<file path="config.mk">
export PLATFORM = ihp-sg13g2
export DESIGN_NAME = jk_counter_bank
export DESIGN_NICKNAME = d
export VERILOG_FILES = /design/src/rtl/jk_counter_bank.sv
export SDC_FILE = /design/constraint.sdc
export NUM_CORES = 1
export LEC_CHECK = 0
export ABC_AREA = 1
export BUFFER_PORTS_ARGS = -buffer_cell sg13g2_buf_2
export CAP_MARGIN = 40
export CORE_MARGIN = 20
export CORE_UTILIZATION = 32
export DETAILED_ROUTE_END_ITERATION = 6
export PLACE_DENSITY = 0.55
export SYNTH_ARGS = -nofsm -noshare
export SYNTH_HDL_FRONTEND = slang
export SYNTH_HIERARCHICAL = 1
export SYNTH_SLANG_ARGS = --single-unit
export TNS_END_PERCENT = 20
</file>
<file path="constraint.sdc">
create_clock -name CLK -period 1.65 [get_ports CLK]
set_clock_uncertainty 0.1 [all_clocks]
set_input_delay 0.33 -clock CLK [delete_from_list [all_inputs] [get_ports CLK]]
set_output_delay 0.33 -clock CLK [all_outputs]
set_load 0.01 [all_outputs]
</file>
<file path="src/rtl/jk_counter_bank.sv">
// WIDTH-bit bank of JK cells. Each edge it acts as a per-bit JK register,
// an up/down counter (wrapping or saturating) or a parallel load.

module jk_cell (
  input  logic i_j,
  input  logic i_k,
  input  logic i_q,
  output logic o_q_nxt
);
  always_comb begin
    o_q_nxt = i_q;
    case ({i_j, i_k})
      2'b01:   o_q_nxt = 1'b0;
      2'b10:   o_q_nxt = 1'b1;
      2'b11:   o_q_nxt = ~i_q;
      default: o_q_nxt = i_q;
    endcase
  end
endmodule

module jk_counter_bank #(
  parameter int               WIDTH        = 4,
  parameter logic [WIDTH-1:0] PRESET_VALUE = '1,
  parameter bit               WRAP         = 1'b1
) (
  input  logic             CLK,
  input  logic             RESET,
  input  logic             PRESET,
  input  logic             EN,
  input  logic [1:0]       MODE,
  input  logic [WIDTH-1:0] J,
  input  logic [WIDTH-1:0] K,
  input  logic [WIDTH-1:0] D,
  input  logic             CLR_OVF,
  output logic [WIDTH-1:0] Q,
  output logic [WIDTH-1:0] Qn,
  output logic             TC,
  output logic             OVF,
  output logic             CHG
);
  localparam logic [1:0] M_JK = 2'b00, M_UP = 2'b01, M_DN = 2'b10, M_LD = 2'b11;

  logic [WIDTH-1:0] r_q, w_jk_nxt, w_q_nxt;
  logic             r_ovf, r_chg, w_ovf_set, w_all1, w_zero;

  genvar gi;
  generate
    for (gi = 0; gi < WIDTH; gi++) begin : g_cell
      jk_cell u_cell (
        .i_j     (J[gi]),
        .i_k     (K[gi]),
        .i_q     (r_q[gi]),
        .o_q_nxt (w_jk_nxt[gi])
      );
    end
  endgenerate

  assign w_all1 = &r_q;
  assign w_zero = ~|r_q;

  // Boundary counts raise OVF whether they wrap or saturate.
  always_comb begin
    w_q_nxt   = r_q;
    w_ovf_set = 1'b0;
    if (PRESET) begin
      w_q_nxt = PRESET_VALUE;
    end else if (EN) begin
      case (MODE)
        M_JK: w_q_nxt = w_jk_nxt;
        M_UP: begin
          if (w_all1) begin
            w_ovf_set = 1'b1;
            w_q_nxt   = WRAP ? '0 : r_q;
          end else begin
            w_q_nxt = r_q + WIDTH'(1);
          end
        end
        M_DN: begin
          if (w_zero) begin
            w_ovf_set = 1'b1;
            w_q_nxt   = WRAP ? '1 : r_q;
          end else begin
            w_q_nxt = r_q - WIDTH'(1);
          end
        end
        M_LD: w_q_nxt = D;
        default: w_q_nxt = r_q;
      endcase
    end
  end

  always_ff @(posedge CLK) begin
    if (RESET) begin
      r_q   <= '0;
      r_ovf <= 1'b0;
      r_chg <= 1'b0;
    end else begin
      r_q   <= w_q_nxt;
      r_chg <= (w_q_nxt != r_q);
      r_ovf <= w_ovf_set | (r_ovf & ~CLR_OVF);
    end
  end

  assign Q   = r_q;
  assign Qn  = ~r_q;
  assign OVF = r_ovf;
  assign CHG = r_chg;
  assign TC  = ((MODE == M_UP) && w_all1) || ((MODE == M_DN) && w_zero);
endmodule

</file>
==> Word-level counts from Yosys, hierarchy flattened <==
Index checks and enable logic that the tools add are counted.
{ "classes": {"reduce_logical": 7, "bitwise": 8, "muxes": 14, "eq_ne": 16, "addsub": 2} }
{ "ops": {"columns": ["cell", "count"], "rows": [
  ["$eq A2 B2 Y1 const B", 10],
  ["$mux W4", 4],
  ["$pmux W4 S4", 1],
  ["$pmux W1 S3", 4],
  ["$eq A2 B1 Y1 const B", 5],
  ["$not A1 Y1", 5],
  ["$add A4 B1 Y4 const B", 1],
  ["$mux W1", 4],
  ["$ne A4 B4 Y1", 1],
  ["$not A4 Y4", 1],
  ["$reduce_and A4 Y1", 1],
  ["$reduce_or A4 Y1", 1],
  ["$sub A4 B1 Y4 const B", 1],
  ["$logic_and A1 B1 Y1", 2],
  ["$logic_not A2 Y1", 1],
  ["$pmux W1 S2", 1],
  ["$and A1 B1 Y1", 1],
  ["$logic_not A1 Y1", 1],
  ["$logic_or A1 B1 Y1", 1],
  ["$or A1 B1 Y1", 1]
]} }
{ "word_totals": {"register_bits": 6, "out_inout_bits": 11} }

==> Longest topological paths before layout <==
Gate-level depths: netlist (run 1).
{ "depth": {"depth_word": 6, "mapped_depth": 15} }

==> By module <==
Netlist (run 1), hierarchy kept.
{ "by_module_without_submodules": {"columns": ["module", "area_per_inst_um2", "n_inst", "cells_each", "seq_area_each_um2"], "rows": [
  ["jk_counter_bank", 1086.8, 1, 96, 293.9],
  ["jk_cell", 47.2, 4, 5, 0.0]
]} }

==> Least setup slack after synthesis (run 1) <==
OpenSTA, ideal clock, no wires.
{ "synth_timing": {"path_kind": "input to register", "startpoint": "in K[0]", "endpoint": "reg r_chg (netlist: CHG)", "stages": 15, "required_ns": 1.433, "n_path_buf": 0, "slack_ns": 0.438, "arrival_ns": 0.994, "path_cell_list": "inv_2 nand2_2 nand2_2 inv_1 nor3_1 nor2_1 nand2_1 nand2_2 nand2_1 nand2_1 nand2_1 nor2b_1 nand2_1 nor2b_1 nor2b_1"} }
{ "synth_via": {"elab_chain_len": 6, "word_cells_on_any_way": 8, "classes_between": "eq/ne: 4; mux: 4"} }
{ "synth_rtl": {"columns": ["element", "line_no", "source"], "rows": [
  ["start, declared", "32", "input logic [WIDTH-1:0] K,"],
  ["$eq A2 B2 Y1 or $eq A2 B1 Y1 (tied branches)", "12", "case ({i_j, i_k})"],
  ["$pmux W1 S3 (*)", "12", null],
  ["net w_jk_nxt[0]", "43", "logic [WIDTH-1:0] r_q, w_jk_nxt, w_q_nxt;"],
  ["$pmux W4 S4 (*)", "68", "case (MODE)"],
  ["$mux W4 (*)", "67", "end else if (EN) begin"],
  ["$mux W4 (*)", "65", "if (PRESET) begin"],
  ["$ne A4 B4 Y1 (*)", "99", "r_chg <= (w_q_nxt != r_q);"],
  ["end signal, assigned", "99", null],
  ["end, declared", "44", "logic r_ovf, r_chg, w_ovf_set, w_all1, w_zero;"]
]} }
The timed path passes the listed nets; every way through them passes the cells marked *.
A chain may end at the register's enable or synchronous reset.

==> Final worst setup path (run 1) <==
{ "layout_timing": {"startpoint": "reg r_q[0] (netlist: Q[0])", "endpoint": "out TC"} }
{ "layout_via": {"elab_chain_len": 4, "word_cells_on_any_way": 6, "classes_between": "reduce/logical: 6"} }
{ "layout_rtl": {"columns": ["element", "line_no", "source"], "rows": [
  ["start, declared", "43", null],
  ["start signal, assigned", "98", "r_q <= w_q_nxt;"],
  ["$reduce_or A4 Y1", "59", "assign w_zero = ~|r_q;"],
  ["$logic_not A1 Y1", "59", null],
  ["$logic_and A1 B1 Y1", "108", "assign TC = ((MODE == M_UP) && w_all1) || ((MODE == M_DN) && w_zero);"],
  ["$logic_or A1 B1 Y1 (*)", "108", null],
  ["end, declared", "37", "output logic TC,"]
]} }
Every way passes the cells marked *; elsewhere a longest branch is shown, timed or not.

==> results of run 1 <==
-- kinds of logic after synthesis --
family,count (synthesis),synth area share [%]
XOR/XNOR,3,3.41
AO/OA/AOI/OAI,16,11.9
flip-flops,6,23.0
buffers and inverters,21,11.1
other,1,0.569
AND/OR/NAND/NOR,69,49.9
-- area by class of cell --
cell class	count	area share, %
Inverter	21	8.72
Tie cell	6	2.68
Clock buffer	3	1.68
Timing Repair Buffer	32	17.5
Sequential cell	6	18.1
Multi-Input combinational cell	88	51.3
-- state kept, by name, indices dropped and copies added (netlist names) --
signal / flops
CHG: 1
Q: 4
OVF: 1
-- metal layers --
layer | track usage [%] | vias to the layer above
Metal5 | 0 | -
Metal4 | 0 | 0
Metal1 | - | 434
Metal3 | 6.24 | 0
Metal2 | 10.1 | 275
-- worst max-delay path, stage by stage, from the launching register on --
cell and delay (ns):
dfrbpq_1 0.25, buf_1 0.19, nand2_2 0.09, nor2_2 0.09, a21oi_1 0.07, a21oi_1 0.09
buf_2 0.11
-- power groups by stage --
stage               Clock, mW  Combinational [mW]  Sequential (mW)
floorplan                   0              0.0784            0.223
detailed placement          0               0.136            0.219
CTS                    0.0724               0.137            0.217
global placement            0               0.135            0.219
global route           0.0803               0.152            0.218
finish                 0.0671               0.135            0.217
-- final timing paths --
check	from	end	slack, ns	cells past startpoint
worst min-delay path	OVF	OVF	0.20	2
worst max register to register	Q[0]	CHG	0.30	12
worst max-delay path	Q[0]	TC	0.18	6
worst min register to register	OVF	OVF	0.20	2
-- synth_stat cells (all sizes together) --
cell type  instances
nand2             43
inv               21
a21oi             13
nand3              7
nor2               7
nor2b              7
dfrbpq             6
nor3               4
o21ai              2
xnor2              2
a22oi              1
nand2b             1
tiehi              1
xor2               1
-- per-stage QoR --
step | setup WS (ns) | util, % | hold WS [ns] | power [mW] | instance area, um2
3_5_place_dp | 0.283 | 44.8 | 0.198 | 0.355 | 1600
5_1_grt | 0.0629 | 45.5 | 0.218 | 0.450 | 1620
4_1_cts | 0.163 | 45.5 | 0.209 | 0.426 | 1620
3_3_place_gp | 0.290 | 44.8 | 0.193 | 0.353 | 1600
6_report | 0.180 | 45.5 | 0.201 | 0.418 | 1620
2_1_floorplan | 0.438 | - | 0.200 | 0.301 | 1310
==> summary.txt, run 1 <==
Seq/Total Area, Yosys: 23.0%
Top Ports: 30
die height: 103 um
fmax: 680 MHz
Hold Crit Class: reg -> reg
Resize count post-CTS: 0
final cell count without fillers: 156
Die ar.: 10600 um2
CTS buffer count: 3
die width: 103 um
average wire per standard cell: 18.1 um
CTS Sinks: 6
highest routed metal layer: Metal3
clock latency on the worst-skew pair: 0.14 ns
Synth Register Bits: 6
worst slew pin tran: 0.193 ns
hold_buf cts: 0
GRT Total Usage: 3.97%
Setup Viol. Count Final: 0
routed via count: 709
area of the multi-input gates: 833 um2
commonest non-fill, non-tap cell in the layout: buf_2
Post-CTS Setup Repair Bufs: 0
relative slew slack: 92.3%
fill count: 236
placed insts: 153
GPL Wtd Cong: 0.493
CORE AREA: 3570 um2
Initial Utilization: 35.8%
Critical Path AT: 1.04 ns
Setup TNS: 0 ns
crit share post-route: 89.1%
PwrDens: 258 nW/um2
Flop pwr share: 51.8%
Pint: 0.303 mW
Yosys top cell area share: 23.0%
Max-Cap Viols: 0
CTS tree: done
DR iter-0 viols: 29
Critical Path Sink Type: output pin
DRC: 0
worst-case clock buffer depth: 2
crit path max fanout: 6
startpoint class of the critical path: flip-flop
Combinational Power Share: 32.2%
min cycle time layout: 1.47 ns
gate count after technology mapping: 116
P&R area growth vs syn: 27.3%
WL final: 2.82 mm
Sw Pwr: 0.116 mW
largest area contributor in the netlist: dfrbpq_1
tap cells: 0
DR pass1 iterations: 4
Mean Syn Cell Area: 11.0 um2
final slew viol count: 0
Yosys cell types: 21
initial antenna violation count: 0
status: finished, final reports clean
overall overflow remaining after global route: 0
vias per cell: 4.54
Final nets: 177
Post-Syn Area: 1280 um2
clock slew at the register clock pins of the worst setup and hold paths: 0.04 ns
WL Metal2: 1.62 mm
leakage power: 128 nW
max-fanout violation count: 0
type of the worst setup path: reg -> out
DR WL Metal3: 1.20 mm
I/O Buffers: 29
Antenna diodes: 0
Root Buffer: buf_2
Hold Violations, Final: 0
critical path required time: 1.22 ns
switching portion of total power: 27.6%
Clock Power Share: 16.0%
Routed Antenna Nets: 0
most frequent cells in the layout: buf_2 (32), nand2_2 (23), nand2_1 (20), inv_2 (12), a21oi_1 (12)
RSZ-0062 raised after global routing: false
num rows: 15
Synth warnings: 7
global-route wire length before repair: 4.74 mm
DP HPWL: 2.47 mm
pin count of the biggest net entering global routing: 9
leading post-synthesis cells by cell area: dfrbpq_1 (23%), nand2_2 (20%), nand2_1 (11%)
H-tree levels: 1
Sequential Area: 294 um2
VDD IR-drop max: 0.00112 V
vias in the first global route: 812
WL Metal4: 0 um
share of cells above drive strength 1: 46.8%
No activity file was read; power rests on OpenSTA's default activity.
==> run 2: changes to the inputs <==
==> constraint.sdc (replaced) <==
create_clock -name CLK -period 1.65 [get_ports CLK]
set_clock_uncertainty 0.1 [all_clocks]
set_input_delay 0.33 -clock CLK [delete_from_list [all_inputs] [get_ports CLK]]
set_output_delay 0.33 -clock CLK [all_outputs]
set_load 0.02 [all_outputs]
==> summary.txt, run 2 (synthesis gave the netlist of run 1 again) <==
initial antenna violation count: 0 (unchanged)
WL final: 2.78 mm (-1.5%)
crit share post-route: 91.0% (+1.9 points)
GRT Total Usage: 3.90% (-0.068 points)
crit path max fanout: 7 (+1)
type of the worst setup path: reg -> out
CTS Sinks: 6 (unchanged)
Die ar.: 10600 um2 (unchanged)
die width: 103 um (unchanged)
Antenna diodes: 0 (unchanged)
WL Metal4: 2 um (+2 um)
clock slew at the register clock pins of the worst setup and hold paths: 0.04 ns (about the same)
WL Metal2: 1.54 mm (-4.8%)
DP HPWL: 2.38 mm (-3.7%)
min cycle time layout: 1.50 ns (+0.0318 ns)
P&R area growth vs syn: 27.3% (unchanged)
fmax: 666 MHz (-2.1%)
Hold Crit Class: reg -> reg
average wire per standard cell: 17.8 um (-1.5%)
worst-case clock buffer depth: 2 (unchanged)
die height: 103 um (unchanged)
PwrDens: 263 nW/um2 (+2.1%)
leakage power: 128 nW (unchanged)
CTS tree: done
Top Ports: 30 (unchanged)
clock latency on the worst-skew pair: 0.15 ns (about the same)
tap cells: 0 (unchanged)
critical path required time: 1.22 ns (about the same)
hold_buf cts: 0 (unchanged)
routed via count: 725 (+2.3%)
status: finished, final reports clean
share of cells above drive strength 1: 46.8% (unchanged)
H-tree levels: 1 (unchanged)
GPL Wtd Cong: 0.491 (-0.49%)
vias per cell: 4.65 (+2.3%)
VDD IR-drop max: 0.00264 V (+130%)
final core utilization: 45.5% (unchanged)
Critical Path Sink Type: output pin
CTS buffer count: 3 (unchanged)
Root Buffer: buf_2
Max-Cap Viols: 0 (unchanged)
final slew viol count: 0 (unchanged)
DR iter-0 viols: 40 (+38%)
Routed Antenna Nets: 0 (unchanged)
relative slew slack: 93.3% (+1.0 points)
max reg flops: 4 (unchanged)
Post-CTS Setup Repair Bufs: 0 (unchanged)
hold_ws: 0.204 ns (+0.00357 ns)
Initial Utilization: 35.8% (unchanged)
Setup TNS: 0 ns (unchanged)
fill count: 241 (+2.1%)
Resize count post-CTS: 0 (unchanged)
Power, Total: 0.427 mW (+2.1%)
most frequent cells in the layout: buf_2 (32), nand2_2 (23), nand2_1 (20), inv_2 (12), a21oi_1 (12)
Setup Viol. Count Final: 0 (unchanged)
I/O Buffers: 29 (unchanged)
DRC: 0 (unchanged)
Hold Violations, Final: 0 (unchanged)
vias in the first global route: 834 (+2.7%)
Critical Path AT: 1.07 ns (+0.03 ns)
num rows: 15 (unchanged)
pin count of the biggest net entering global routing: 9 (unchanged)
global-route wire length before repair: 4.62 mm (-2.7%)
worst slew pin tran: 0.167 ns (-0.0257 ns)
DR WL Metal3: 1.23 mm (+2.7%)
CORE AREA: 3570 um2 (unchanged)
commonest non-fill, non-tap cell in the layout: buf_2
DR pass1 iterations: 3 (-1)
max-fanout violation count: 0 (unchanged)
startpoint class of the critical path: flip-flop
Final nets: 177 (unchanged)
overall overflow remaining after global route: 0 (unchanged)
RSZ-0062 raised after global routing: false
[run 2: worst paths after layout]
path	start	endpoint	slack (ns)	depth (start not counted)
setup / recovery	Q[1]	TC	0.15	6
hold / removal	OVF	OVF	0.20	2
setup reg to reg	Q[2]	CHG	0.29	15
hold reg to reg	OVF	OVF	0.20	2
[run 2: worst max-delay path: stages (launching register included)]
cell	delay [ns]
dfrbpq_1	0.28
buf_1	0.17
nand2_2	0.09
nor2_2	0.08
a21oi_1	0.07
a21oi_1	0.10
buf_2	0.13
[run 2: through the flow]
step                      setup slack [ns]  instances  instance area (um2)
after floorplan                      0.402        121                 1310
after global placement               0.288        153                 1600
after detailed placement             0.280        153                 1600
after CTS                            0.131        156                 1620
after global routing                0.0513        156                 1620
final                                0.149        156                 1620
[run 2: final cells by class]
class / instances / area, um2 / area share [%]
sequential: 6 / 294 / 18.1
inverter: 21 / 142 / 8.72
multi-input combinational: 88 / 833 / 51.3
timing repair buffer: 32 / 285 / 17.5
clock buffer: 3 / 27.2 / 1.68
tie: 6 / 43.5 / 2.68
[run 2: report_power, final]
| group | total, mW | internal (mW) | switching (mW) |
|---|---|---|---|
| logic | 0.142 | 0.0607 | 0.0810 |
| clock network | 0.0687 | 0.0357 | 0.0330 |
| registers | 0.217 | 0.206 | 0.0102 |
[run 2: routing by layer]
layer,share of wire (%),global-route usage (%),vias to the layer above
Metal2,56,9.45,287
Metal1,-,-,436
Metal3,44,6.51,2
Metal5,0,0,-
Metal4,0.072,0,0
==> run 3: changes to the inputs <==
--- a/config.mk
+++ b/config.mk
@@ -11,7 +11,7 @@
 export CORE_MARGIN = 20
 export CORE_UTILIZATION = 32
 export DETAILED_ROUTE_END_ITERATION = 6
-export PLACE_DENSITY = 0.55
+export PLACE_DENSITY_LB_ADDON = 0.3
 export SYNTH_ARGS = -nofsm -noshare
 export SYNTH_HDL_FRONTEND = slang
 export SYNTH_HIERARCHICAL = 1
==> summary.txt, run 3 (synthesis gave the netlist of run 1 again) <==
status: finished, final reports clean
leakage power: 127 nW (-0.62%)
CP max stage cell: dfrbpq_1
Top Ports: 30 (unchanged)
Final nets: 177 (unchanged)
Max-Cap Viols: 0 (unchanged)
worst-case clock buffer depth: 2 (unchanged)
critical path required time: 1.22 ns (about the same)
CTS tree: done
hold_buf cts: 0 (unchanged)
final slew viol count: 0 (unchanged)
initial antenna violation count: 0 (unchanged)
Routed Antenna Nets: 0 (unchanged)
Power, Total: 0.429 mW (+0.50%)
Critical Path Sink Type: output pin
relative slew slack: 91.6% (-1.7 points)
Root Buffer: buf_2
CTS buffer count: 3 (unchanged)
Critical Path AT: 1.08 ns (about the same)
CTS Sinks: 6 (unchanged)
max reg flops: 4 (unchanged)
num rows: 15 (unchanged)
vias per cell: 4.85 (+4.3%)
crit path max fanout: 6 (-1)
Die ar.: 10600 um2 (unchanged)
RSZ-0062 raised after global routing: false
DR pass1 iterations: 4 (+1)
Hold Crit Class: reg -> reg
die width: 103 um (unchanged)
share of cells above drive strength 1: 46.8% (unchanged)
clock latency on the worst-skew pair: 0.15 ns (about the same)
global-route wire length before repair: 4.90 mm (+6.2%)
startpoint class of the critical path: flip-flop
average wire per standard cell: 18.1 um (+2.0%)
vias in the first global route: 795 (-4.7%)
max-fanout violation count: 0 (unchanged)
DP HPWL: 2.47 mm (+3.8%)
I/O Buffers: 29 (unchanged)
clock slew at the register clock pins of the worst setup and hold paths: 0.04 ns (about the same)
Post-CTS Setup Repair Bufs: 0 (unchanged)
P&R area growth vs syn: 27.3% (unchanged)
PwrDens: 264 nW/um2 (+0.50%)
Antenna diodes: 0 (unchanged)
WL final: 2.83 mm (+2.0%)
H-tree levels: 1 (unchanged)
GPL Wtd Cong: 0.515 (+5.1%)
overall overflow remaining after global route: 0 (unchanged)
Setup TNS: 0 ns (unchanged)
CORE AREA: 3570 um2 (unchanged)
die height: 103 um (unchanged)
GRT Total Usage: 4.09% (+0.19 points)
Worst path max stage delay: 0.25 ns (-0.03 ns)
crit share post-route: 91.3% (+0.34 points)
pin count of the biggest net entering global routing: 9 (unchanged)
most frequent cells in the layout: buf_2 (32), nand2_2 (23), nand2_1 (20), inv_2 (12), a21oi_1 (12)
DR iter-0 viols: 55 (+38%)
fmax: 664 MHz (-0.37%)
fill count: 242 (+0.41%)
Initial Utilization: 35.8% (unchanged)
min cycle time layout: 1.51 ns (+0.00557 ns)
Crit path top cell by count: a21oi_1
DRC: 0 (unchanged)
type of the worst setup path: reg -> out
Resize count post-CTS: 0 (unchanged)
worst slew pin tran: 0.211 ns (+0.0437 ns)
Setup Viol. Count Final: 0 (unchanged)
commonest non-fill, non-tap cell in the layout: buf_2
tap cells: 0 (unchanged)
routed via count: 756 (+4.3%)
Hold Violations, Final: 0 (unchanged)
worst path cell trace: buf_1 -> nand2_2 -> nor2_2 -> a21oi_1 -> a21oi_1 -> buf_2
reg2reg setup slack: 0.31 ns (+0.02 ns)
VDD IR-drop max: 0.00192 V (-27%)
## run 3: worst paths after layout
| kind | startpoint | to | depth (start not counted) |
|---|---|---|---|
| worst max register to register | Q[1] | CHG | 12 |
| worst min register to register | OVF | OVF | 2 |
| worst min-delay path | OVF | OVF | 2 |
| worst max-delay path | Q[1] | TC | 6 |
## run 3: area by class of cell
class / instances / area [um2] / area share (%)
sequential: 6 / 294 / 18.1
tie: 6 / 43.5 / 2.68
multi-input combinational: 88 / 833 / 51.3
timing repair buffer: 32 / 285 / 17.5
clock buffer: 3 / 27.2 / 1.68
inverter: 21 / 142 / 8.72
## run 3: layer usage
layer	vias to the layer above	wire (um)	GRT usage (%)
Metal1	436	-	-
Metal2	316	1650	11.2
Metal3	4	1170	5.86
Metal4	0	10	0
Metal5	-	0	0
## run 3: critical path: cells and delay by family, from the launching register on
family | cells | cell delay [ns]
buffers and inverters | 2 | 0.31
DFF | 1 | 0.25
and+or+nand+nor | 2 | 0.19
AOI/OAI and AO/OA | 2 | 0.18
## run 3: power by group
| part | internal, mW | switching (mW) |
|---|---|---|
| Combinational | 0.0607 | 0.0828 |
| Clock | 0.0357 | 0.0337 |
| Sequential | 0.206 | 0.00981 |
| Total | 0.303 | 0.126 |
## run 3: stage by stage
step / instance area (um2) / hold slack, ns / std cells / utilization [%] / setup slack (ns)
2_1_floorplan: 1310 / 0.235 / 121 / - / 0.402
3_3_place_gp: 1600 / 0.191 / 153 / 44.8 / 0.291
6_report: 1620 / 0.208 / 156 / 45.5 / 0.143
4_1_cts: 1620 / 0.211 / 156 / 45.5 / 0.126
3_5_place_dp: 1600 / 0.198 / 153 / 44.8 / 0.274
5_1_grt: 1620 / 0.229 / 156 / 45.5 / 0.0280
